<file path="src/rtl/if_id_queue.sv">
// ---------------------------------------------------------------------------
// if_id_queue
//   Registered instruction queue between instruction fetch (IF) and decode
//   (ID). Captures {pc, instr} pairs from IF and presents the oldest one to
//   ID with a valid flag. The PC write-enable for IF comes from queue
//   occupancy only, so an ID stall never reaches the fetch path
//   combinationally. With DEPTH=2 and no stalls it acts as a plain one-cycle
//   IF/ID register.
//
// Parameters
//   DEPTH       number of entries (power of two, >= 2)
//   AW          pointer width, log2(DEPTH)
//
// Ports
//   clk         clock, all state updates on the rising edge
//   reset       synchronous active-high reset, empties the queue
//   pcValue_IF  PC of the instruction fetched this cycle
//   Instr_IF    instruction fetched this cycle
//   flush       discard every buffered entry and this cycle's fetch
//   stall_ID    ID cannot accept the head entry this cycle
//   WE_IF       PC write-enable to IF, high while the queue is not full
//   valid_ID    head entry valid
//   pcValue_ID  PC of the head entry, 0 when not valid
//   Instr_ID    instruction of the head entry, 0 (nop) when not valid
//   count       current occupancy, 0..DEPTH
// ---------------------------------------------------------------------------
module if_id_queue #(
  parameter int DEPTH = 2,
  parameter int AW    = 1
) (
  input  logic          clk,
  input  logic          reset,
  input  logic [31:0]   pcValue_IF,
  input  logic [31:0]   Instr_IF,
  input  logic          flush,
  input  logic          stall_ID,
  output logic          WE_IF,
  output logic          valid_ID,
  output logic [31:0]   pcValue_ID,
  output logic [31:0]   Instr_ID,
  output logic [AW:0]   count
);

  localparam logic [AW:0] FullCount = (AW + 1)'(DEPTH);

  logic [63:0]   entries [DEPTH];
  logic [AW-1:0] rdPtr;
  logic [AW-1:0] wrPtr;
  logic          enq;
  logic          deq;
  logic [63:0]   headEntry;

  // Full blocks the PC update; reset also blocks it so nothing is written
  // into a queue that is being cleared.
  assign WE_IF    = (count != FullCount) && !reset;
  assign valid_ID = (count != '0);

  // A fetch presented in a flush cycle is wrong-path and is never stored.
  assign enq = WE_IF && !flush;
  assign deq = valid_ID && !stall_ID && !flush;

  assign headEntry = entries[rdPtr];

  // NOTE: every output of a combinational block is given a value on every
  // path (default first), otherwise synthesis infers a latch.
  always_comb begin
    pcValue_ID = '0;
    Instr_ID   = '0;
    if (valid_ID) begin
      pcValue_ID = headEntry[63:32];
      Instr_ID   = headEntry[31:0];
    end
  end

  // Pointers wrap naturally at AW bits; count carries the extra bit that
  // tells full from empty when the pointers are equal.
  // NOTE: sequential state is assigned with non-blocking (<=) so every
  // register samples the pre-edge values of the others.
  always_ff @(posedge clk) begin
    if (reset) begin
      rdPtr <= '0;
      wrPtr <= '0;
      count <= '0;
    end else if (flush) begin
      rdPtr <= '0;
      wrPtr <= '0;
      count <= '0;
    end else begin
      if (enq) wrPtr <= wrPtr + 1'b1;
      if (deq) rdPtr <= rdPtr + 1'b1;
      count <= count + (AW + 1)'(enq) - (AW + 1)'(deq);
    end
  end

  // NOTE: the storage array is deliberately not reset; stale contents are
  // never visible because the outputs are masked by valid_ID.
  always_ff @(posedge clk) begin
    if (enq) entries[wrPtr] <= {pcValue_IF, Instr_IF};
  end

endmodule
</file>
<file path="config.mk">
export PLATFORM = ihp-sg13g2
export DESIGN_NAME = if_id_queue
export DESIGN_NICKNAME = d
export VERILOG_FILES = /design/src/rtl/if_id_queue.sv
export SDC_FILE = /design/constraint.sdc
export NUM_CORES = 1
export LEC_CHECK = 0
export BUFFER_PORTS_ARGS = -buffer_cell sg13g2_buf_2
export CORE_UTILIZATION = 42
export DETAILED_ROUTE_END_ITERATION = 10
export PLACE_DENSITY = 0.67
export SYNTH_ARGS = -nofsm -noshare
export SYNTH_HDL_FRONTEND = slang
export SYNTH_SLANG_ARGS = --single-unit
</file>
<file path="constraint.sdc">
create_clock -name clk -period 1.5 [get_ports clk]
set_input_delay 0.3 -clock clk [delete_from_list [all_inputs] [get_ports clk]]
set_output_delay 0.3 -clock clk [all_outputs]
set_load 0.02 [all_outputs]
</file>
==> results of run 1 <==
metal layers:
| metal | global-route usage | up-vias | share of wire |
|---|---|---|---|
| Metal1 | - | 2403 | - |
| Metal5 | 0 | - | 0 |
| Metal2 | 0.1694 | 1907 | 0.54 |
| Metal4 | 0.001007 | 0 | 0.0079 |
| Metal3 | 0.1176 | 21 | 0.46 |
worst max path at each step:
| stage | slack, ns | from | endpoint | depth (start not counted) |
|---|---|---|---|---|
| 2_1_floorplan | 0.44 | flush | entries[0][0] | 6 |
| 3_3_place_gp | 0.15 | flush | entries[0][55] | 6 |
| 3_5_place_dp | 0.11 | flush | entries[0][53] | 6 |
| 4_1_cts | 0.004 | flop | pcValue_ID[26] | 5 |
| 5_1_grt | -0.03 | flop | pcValue_ID[20] | 5 |
| 6_report | 0.07 | count[1] | pcValue_ID[12] | 6 |
critical path, stage by stage, from the launching register on:
cell and delay (ns):
dfrbpq_2 0.22, nor2_2 0.07, buf_8 0.09, buf_8 0.08, buf_4 0.09, a21oi_1 0.09, buf_2 0.12
cell families after synthesis:
kind of cell,count (synthesis),synth area share
AND/OR/NAND/NOR,140,0.1026
XOR/XNOR,2,0.002569
other,1,0.0006423
buffers and inverters,37,0.05668
AO/OA/AOI/OAI,69,0.05539
flip-flops,133,0.5766
multiplexers,128,0.2055
synthesized netlist by cell type, drive strengths merged:
cell type / instances
nor2: 4
nand2: 65
nand2b: 65
or3: 1
tiehi: 1
or2: 1
inv: 1
buf: 36
o21ai: 1
mux2: 128
dfrbpq: 133
nor2b: 1
nand3: 1
nor3: 1
nand3b: 1
xnor2: 1
xor2: 1
a21oi: 68
final cells by class:
type	count	share of cell area
Timing Repair Buffer	194	0.1266
Sequential cell	133	0.4312
Clock inverter	5	0.001800
Clock buffer	49	0.09947
Inverter	1	0.0003600
Multi-Input combinational cell	339	0.2767
Tie cell	133	0.06383
report_power, final:
group | switching [mW] | internal (mW)
clock | 1.28 | 3.17
combinational | 0.448 | 0.623
sequential | 0.251 | 5.73
total | 1.98 | 9.52
repair_timing:
action	CTS	global route
setup endpoints to repair	54	56
pin swaps	0	5
resized for setup	22	38
setup buffers	1	1
registers in the layout (all words and copies together) (netlist names), named ones only:
| register | count |
|---|---|
| entries | 128 |
| count | 2 |
| rdPtr | 1 |
| wrPtr | 1 |
==> impl_results.md, run 1 <==
* Core area at 0.02660 mm2
* Worst-path clk slew at 0.02 ns
* Most common cell after layout, fill and taps aside: buf_2
* Clock sink count at 133
* Total length of routed Metal3 wires at 9499 um
* Metal4 WL at about 170 um
* Gr ovfl total at 0
* Max-fanout violation count at 1
* Post-Route WL at 20790 um
* Mapped Avg Cell Area at 22.16 um2
* Worst reg2reg path startpoint: count[1]
* Post-DP HPWL at 15970 um
* CP endpoint kind: output pin
* Layout Utilization at 0.5684
* Die area at 0.03961 mm2
* Diodes inserted at 0
* Post-synth cell types at 22
* Worst endpoint required time at 1.20 ns
* Placement Rows at 43
* CTS root buffer: buf_8
* Crit path DAT at 1.13 ns
* DRC violations left at 0
* Final period utilization at 0.9520
* GP Congestion at 0.5283
* Setup TNS at 0 ns
* Die width at ~200 um
* Max-slew violations at 0
* Antenna violations before repair at 0
* P_leak at 832.7 nW
* Dpl cell area at 0.01329 mm2
* Port Buf Inserts at 135
* Post-Synthesis Cells at 510
* DR vias at between 4000 and 5000
* Area of the multi-input gates at 0.004184 mm2
* Seq/Total Area, Yosys at 0.5766
* Post-cts hold buffer count at 0
* Peak fanout along the critical path at 8
* Area Growth Syn to Fin at 33.81%
* Worst vdd ir at 12180 uV
* Tightest Pin Transition at 0.2321 ns
* Total power at around 11 mW
* Register Area at 0.006521 mm2
* Worst slack at placement at 0.1150 ns
* Final Non-Filler Cells at 854
* Clk buf depth at 3
* Failing checks: max-fanout violations
* Die Height at roughly 200 um
* Dpl cells at 798
* Worst setup SP type: flop
* Max_slew headroom at 0.9074
* CTS tree: built
* Most frequent cells in the layout: buf_2 (157), tiehi (133), dfrbpq_1 (130)
* Status: complete, but fails checks
* FF-to-FF path depth at 5
* First-pass GRT wire length at 31990 um
* Vias/cell at 5.071
* Setup CP Type: reg -> out
* Setup violators final at 0
* Final ANT Viol Nets at 0
* Hold Fails Final Rpt at 0
* WL Metal2 at 11130 um
* Hold_ws at 0.1216 ns
* Synth warnings at 1
* Share of post-route cells with drive strength above 1 at 0.2775
* Worst hold path endpoint: count[0]
* Post-synth top area share at 0.5766
* RSZ-0062 raised after global routing: true
* Tap cells at 0
* H-tree levels at 5
* Power Dens Cells at 760.2 mW/mm2
* Fmax at 700.3 MHz
* Fin nets at 919
* # fillers at 1396
* Setup ws final at 0.07205 ns
* WL per Instance at 24.35 um
* Final Skew at 0.004775 ns
* Global Route Usage Sum at 0.07074
* Initial Utilization at 0.4247
* TritonCTS Buffers at 49
* Synthesized flop and latch total at 133
* IO Pins at 136
* Hold path start: stall_ID
* Largest net degree at the start of global routing at 17
* R2r endpoint: entries[0][14]
* Fin crit period at 1.428 ns
* Largest cells by area after synthesis: dfrbpq_1 (58%), mux2_1 (21%), a21oi_1 (5.5%)
* DRT Pass-1 Iters at 4
* Maxcap violations at 0
* Largest area contributor in the netlist: dfrbpq_1
* Design Area, Final at 0.01512 mm2
* Vias in the first global route at 4861
* Hold Path Depth at 2
* Worst-skew pair later-pin latency at about 0.37 ns
* HP Class: in -> reg
* Post-Syn Area at 0.01130 mm2
* Worst reg-to-reg setup slack at 0.35 ns
* DR iter-0 viols at 125
No activity file was read; power rests on OpenSTA's default activity.
==> inputs of run 2 (changes only) <==
--- a/config.mk
+++ b/config.mk
@@ -6,9 +6,11 @@
 export NUM_CORES = 1
 export LEC_CHECK = 0
 export BUFFER_PORTS_ARGS = -buffer_cell sg13g2_buf_2
+export CORE_MARGIN = 25
 export CORE_UTILIZATION = 42
 export DETAILED_ROUTE_END_ITERATION = 10
 export PLACE_DENSITY = 0.67
+export RECOVER_POWER = 100
 export SYNTH_ARGS = -nofsm -noshare
 export SYNTH_HDL_FRONTEND = slang
 export SYNTH_SLANG_ARGS = --single-unit
==> run 2 against run 1 <==
The flow still finishes with violations (max-fanout violations). Core utilization grew 3.6 points. Count of clock-buffer cells in the layout is the same. Register-to-register slack lost 0.22 ns. Clock power grew 0.9%. Critical endpoint is now Instr_ID[19]. Largest power group unchanged. Clock skew is essentially flat. Hold slack lost 0.0016 ns.
==> impl_results.md, run 2 (synthesis results as in run 1) <==
* Fin nets at just over 900
* Most frequent CP cell: buf_8
* Largest net degree at the start of global routing at 17
* Worst-skew pair later-pin latency at 0.37 ns
* Crit path DAT at 1.16 ns
* Maxcap violations at 0
* Vias/cell at 5.038
* IO Pins at between 100 and 150
* DR vias at 4378
* Worst slack at placement at a little under 0.07 ns
* Critical Path Max Stage Delay at 0.27 ns
* Clk pwr share at 0.383
* Clk buf depth at 3
* WL Metal2 at about 13000 um
* Placement Rows at 43
* Register Area at between 0.006 and 0.007 mm2
* Worst vdd ir at 12330 uV
* Final Non-Filler Cells at a little under 900
* Initial Utilization at 0.4260
* DRT Pass-1 Iters at 4
* WP buf/inv at 3
* Peak fanout along the critical path at 8
* Status: complete, but fails checks
* DRC violations left at 0
* Final Skew at roughly 0.0043 ns
* Pint at a little under 10 mW
* DR iter-0 viols at about 150
* Final ANT Viol Nets at 0
* P_leak at 794.1 nW
* Area Growth Syn to Fin at 41.88%
* # fillers at about 1400
* Tightest Pin Transition at 0.2572 ns
* GR peak layer: Metal2
* Diodes inserted at 0
* Max_slew headroom at 0.8974
* Worst-path clk slew at 0.03 ns
* Post-Route WL at 23330 um
* Largest Register: entries
* Largest regs: entries x128, count x2
* Most common cell after layout, fill and taps aside: tiehi
* Post-DP HPWL at roughly 18000 um
* Max-slew violations at 0
* Global Route Usage Sum at 0.06701
* Worst setup SP type: flop
* Final period utilization at 0.9760
* CTS root buffer: buf_8
* WL per Instance at approximately 27 um
* Die Height at 214.0 um
* Worst reg-to-reg setup slack at around 0.13 ns
* TritonCTS Buffers at 49
* FF-to-FF path depth at 5
* Port Buf Inserts at between 100 and 150
* Switching share of power at 0.1780
* GR Util Metal4 at 0
* Vias in the first global route at ~4900
* Switching Power at 2.083 mW
* Total length of routed Metal3 wires at 10460 um
* CTS tree: built
* Metal4 WL at 76 um
* Worst Setup EP: Instr_ID[19]
* H-tree levels at 5
* Max reg flops at around 130
* Metal2 global-route usage at 0.1608
* R2r endpoint: entries[0][58]
* RSZ-0062 raised after global routing: true
* Dpl cells at approximately 800
* Share of post-route cells with drive strength above 1 at 0.3096
* HP Class: in -> reg
* Fmax at between 600 and 700 MHz
* Metal3 Resource Use GR at 0.1122
* CP top delay family: buffers and inverters
* Logic pwr share at 0.105
* Setup violators final at 0
* Setup ws final at between 0.03 and 0.04 ns
* GP Congestion at 0.5248
* Core area at 0.02653 mm2
* CP Cell Sequence: buf_8 -> buf_8 -> nand2b_1 -> a21oi_2 -> buf_8
* Stages on the worst setup path at 5
* Slowest CP cell: dfrbpq_2
* Area of the multi-input gates at 0.004387 mm2
* Reg power frac at 0.512
* Gr ovfl total at 0
* Tap cells at 0
* Die width at 214.0 um
* CP endpoint kind: output pin
* Setup CP Type: reg -> out
* Fin crit period at ~1.5 ns
* Die area at between 0.04 and 0.05 mm2
* Worst endpoint required time at between 1 and 1.5 ns
* First-pass GRT wire length at 34100 um
* Power Dens Cells at 729.9 mW/mm2
* Most frequent cells in the layout: tiehi (133), dfrbpq_1 (131), mux2_1 (128)
* Hold Fails Final Rpt at 0
* Clock sink count at roughly 130
* Worst reg2reg path startpoint: count[0]
* Antenna violations before repair at 0
* Failing checks: max-fanout violations
* Max-fanout violation count at 1
-- run 2: worst register-to-register path: stages, from the launching register on --
cell,delay [ns]
dfrbpq_1,0.23
nor2b_1,0.08
nor3_1,0.16
buf_1,0.27
buf_1,0.28
mux2_1,0.22
-- run 2: power groups by stage --
| stage | Combinational (mW) | Sequential [mW] | Clock (mW) |
|---|---|---|---|
| floorplan | 0.782 | 5.92 | 0 |
| global placement | 1.02 | 5.99 | 0 |
| detailed placement | 1.04 | 6.02 | 0 |
| CTS | 1.06 | 5.99 | 4.52 |
| global route | 1.34 | 6.06 | 4.70 |
| finish | 1.23 | 6.00 | 4.48 |
-- run 2: routing by layer --
layer,vias up,share of wire
Metal5,-,0
Metal4,0,0.0033
Metal3,17,0.45
Metal2,1929,0.55
Metal1,2432,-
-- run 2: through the flow --
stage	util	hold WS [ns]	instance area (um2)	total power [mW]	setup TNS [ns]
finish	0.6044	0.1200	16030	11.70	0
CTS	0.5650	0.09842	14990	11.58	-0.06194
detailed placement	0.5047	0.3098	13390	7.066	0
global placement	0.5047	0.3083	13390	7.009	0
global route	0.6044	0.09119	16030	12.10	-1.171
floorplan	-	0.2912	12260	6.704	0
-- run 2: area by class of cell --
type	count	area share
clock buffers	49	0.09382
inverters	1	0.0003395
flip-flops and latches	133	0.4066
repair buffers	209	0.1636
multi-input cells	339	0.2737
tie cells	133	0.06021
clock inverters	5	0.001698
-- run 2: how the worst min path moves through the flow --
stage | startpoint | endpoint | slack, ns | cells past startpoint
floorplan | rdPtr | flop | 0.29 | 2
global placement | entries[0][36] | entries[0][36] | 0.31 | 1
detailed placement | entries[1][6] | entries[1][6] | 0.31 | 1
CTS | stall_ID | count[0] | 0.1 | 2
global route | stall_ID | count[0] | 0.09 | 2
finish | stall_ID | count[0] | 0.12 | 2
-- run 2: timing repair --
action | in CTS | in global routing
setup buffers | 0 | 9
hold buffers | 0 | 0
pin swaps | 0 | 27
gates resized for setup | 25 | 139
cloned | 0 | 0
setup endpoints to repair | 63 | 60
endpoints found under the hold margin | 0 | 0
==> inputs of run 3 (changes only) <==
--- a/config.mk
+++ b/config.mk
@@ -7,9 +7,9 @@
 export LEC_CHECK = 0
 export BUFFER_PORTS_ARGS = -buffer_cell sg13g2_buf_2
 export CORE_MARGIN = 25
-export CORE_UTILIZATION = 42
+export CORE_UTILIZATION = 59
 export DETAILED_ROUTE_END_ITERATION = 10
-export PLACE_DENSITY = 0.67
+export PLACE_DENSITY = 0.89
 export RECOVER_POWER = 100
 export SYNTH_ARGS = -nofsm -noshare
 export SYNTH_HDL_FRONTEND = slang
==> run 3 against run 2 <==
The run ends with max-fanout violations, negative setup slack unresolved. Largest power group unchanged. Fmax down 4.4%. Count of clock-buffer cells in the layout unchanged. Register-to-register slack worse by 0.05 ns. Cell area down 1.8%. Final cell count down 0.58%.
==> impl_results.md, run 3 (synthesis results as in run 1) <==
* Die width at 188.4 um
* Total length of routed Metal3 wires at 10060 um
* Fin crit period at 1.531 ns
* Placement Rows at 36
* Port Buf Inserts at 135
* Max-fanout violation count at 1
* Metal4 WL at 1074 um
* DR vias at ~4800
* Post-DP HPWL at 17550 um
* Worst-path clk slew at 0.04 ns
* Failing checks: max-fanout violations, negative setup slack
* Design Area, Final at 0.01575 mm2
* TritonCTS Buffers at 49
* Largest Register: entries
* Final period utilization at 1.021
* DRT Pass-1 Iters at 4
* P_leak at 354.7 nW
* WL Metal2 at 15050 um
* Tap cells at 0
* Die area at ~0.035 mm2
* Worst-skew pair later-pin latency at 0.43 ns
* WL per Instance at 30.32 um
* Max-slew violations at 0
* RSZ-0062 raised after global routing: true
* Final ANT Viol Nets at 0
* Status: complete, but fails checks
* # fillers at 587
* Most common cell after layout, fill and taps aside: tiehi
* DR iter-0 viols at 290
* Power Dens Cells at 632.0 mW/mm2
* Maxcap violations at 0
* Setup CP Type: reg -> out
* Vias in the first global route at a little over 5000
* Largest regs: entries x128, count x2
* GP Congestion at 0.5305
* First-pass GRT wire length at between 30000 and 40000 um
* H-tree levels at 5
* Fin nets at around 930
* Antenna violations before repair at 0
* Hold path start: stall_ID
* Largest net degree at the start of global routing at 17
* Max_slew headroom at 0.8964
* Global Route Usage Sum at 0.08695
* Post-Route WL at 26190 um
* DRC violations left at 0
* Core area at 0.01875 mm2
* Clock sink count at 133
* Crit path DAT at 1.23 ns
* Diodes inserted at 0
* Area Growth Syn to Fin at 39.39%
* CTS tree: built
* Clk buf depth at 3
* Peak fanout along the critical path at 8
* Worst vdd ir at ~5400 uV
* Setup TNS at -0.06267 ns
* Setup violators final at 5
* Fmax at 653.0 MHz
* Most frequent cells in the layout: tiehi (133), dfrbpq_1 (131), mux2_1 (128)
* HP Class: in -> reg
* IO Pins at 136
* Tightest Pin Transition at 0.2599 ns
* Max reg flops at ~130
* Final Skew at 0.01176 ns
* Initial Utilization at 0.6028
* CP endpoint kind: output pin
* CTS root buffer: buf_4
* Setup ws final at -0.03142 ns
* Worst reg2reg path startpoint: count[1]
* Hold Fails Final Rpt at 0
* Worst endpoint required time at 1.20 ns
* Die Height at about 190 um
* Vias/cell at 5.590
* Share of post-route cells with drive strength above 1 at 0.3380
* Dpl cell area at roughly 0.013 mm2
* Gr ovfl total at 0
* Hold_ws at 0.06864 ns
* Worst setup SP type: flop
==> run 3: cell count changes in the layout (fill, tap and decap cells not counted) <==
cell      before  now
nand2_2       13   25
buf_4          4   36
buf_16        16    8
buf_8         87   73
a21oi_2       38   39
nand2_1       52   40
a21oi_1       30   29
nand2b_2       0    2
nand2b_1      65   63
buf_2        108  106
buf_1         43   30
==> run 3: what timing repair did <==
item | 4_1_cts | 5_1_grt
pin swaps | 7 | 41
resized for setup | 80 | 123
hold endpoints to repair | 0 | 0
setup endpoints to repair | 65 | 64
hold buffers | 0 | 0
cloned | 0 | 0
setup buffers | 8 | 5
==> run 3: routing by layer <==
metal | vias to the layer above | track usage | part of all wire
Metal1 | 2416 | - | -
Metal4 | 4 | 0.001853 | 0.041
Metal2 | 2253 | 0.2267 | 0.57
Metal5 | - | 0 | 0.00053
Metal3 | 157 | 0.1301 | 0.38
==> run 3: worst max-delay path, stage by stage, from the launching register on <==
cell and delay (ns):
dfrbpq_2 0.26, buf_8 0.13, buf_8 0.09, nand2b_1 0.09, a21oi_1 0.12, buf_2 0.13
==> run 3: worst paths after layout <==
kind	slack [ns]	end	cells past startpoint
worst min register to register	0.32	entries[0][54]	1
worst min-delay path	0.07	count[0]	2
worst max register to register	0.08	entries[0][28]	6
worst max-delay path	-0.03	pcValue_ID[10]	5
==> run 3: cell type report <==
cell class                 count  area [um2]  area share
inverter                       1       5.443   0.0003456
tie                          133       965.3     0.06128
timing repair buffer         204        2930      0.1860
clock buffer                  49       856.4     0.05437
clock inverter                 5       27.22    0.001728
multi-input combinational    339        4447      0.2823
sequential                   133        6519      0.4139
==> run 3: metrics by stage <==
step | instances | worst slack [ns] | total power, mW | utilization
6_report | 864 | -0.03142 | 9.955 | 0.8402
5_1_grt | 864 | -0.1071 | 10.30 | 0.8402
4_1_cts | 859 | 0.0003040 | 9.700 | 0.7816
3_5_place_dp | 797 | 0.1121 | 7.062 | 0.7082
3_3_place_gp | 797 | 0.1864 | 6.980 | 0.7082
2_1_floorplan | 642 | 0.4408 | 6.704 | -
==> run 3: where the power goes <==
group / switching, mW / internal [mW]
Sequential: 0.306 / 5.71
Clock: 1.01 / 1.59
Combinational: 0.564 / 0.767
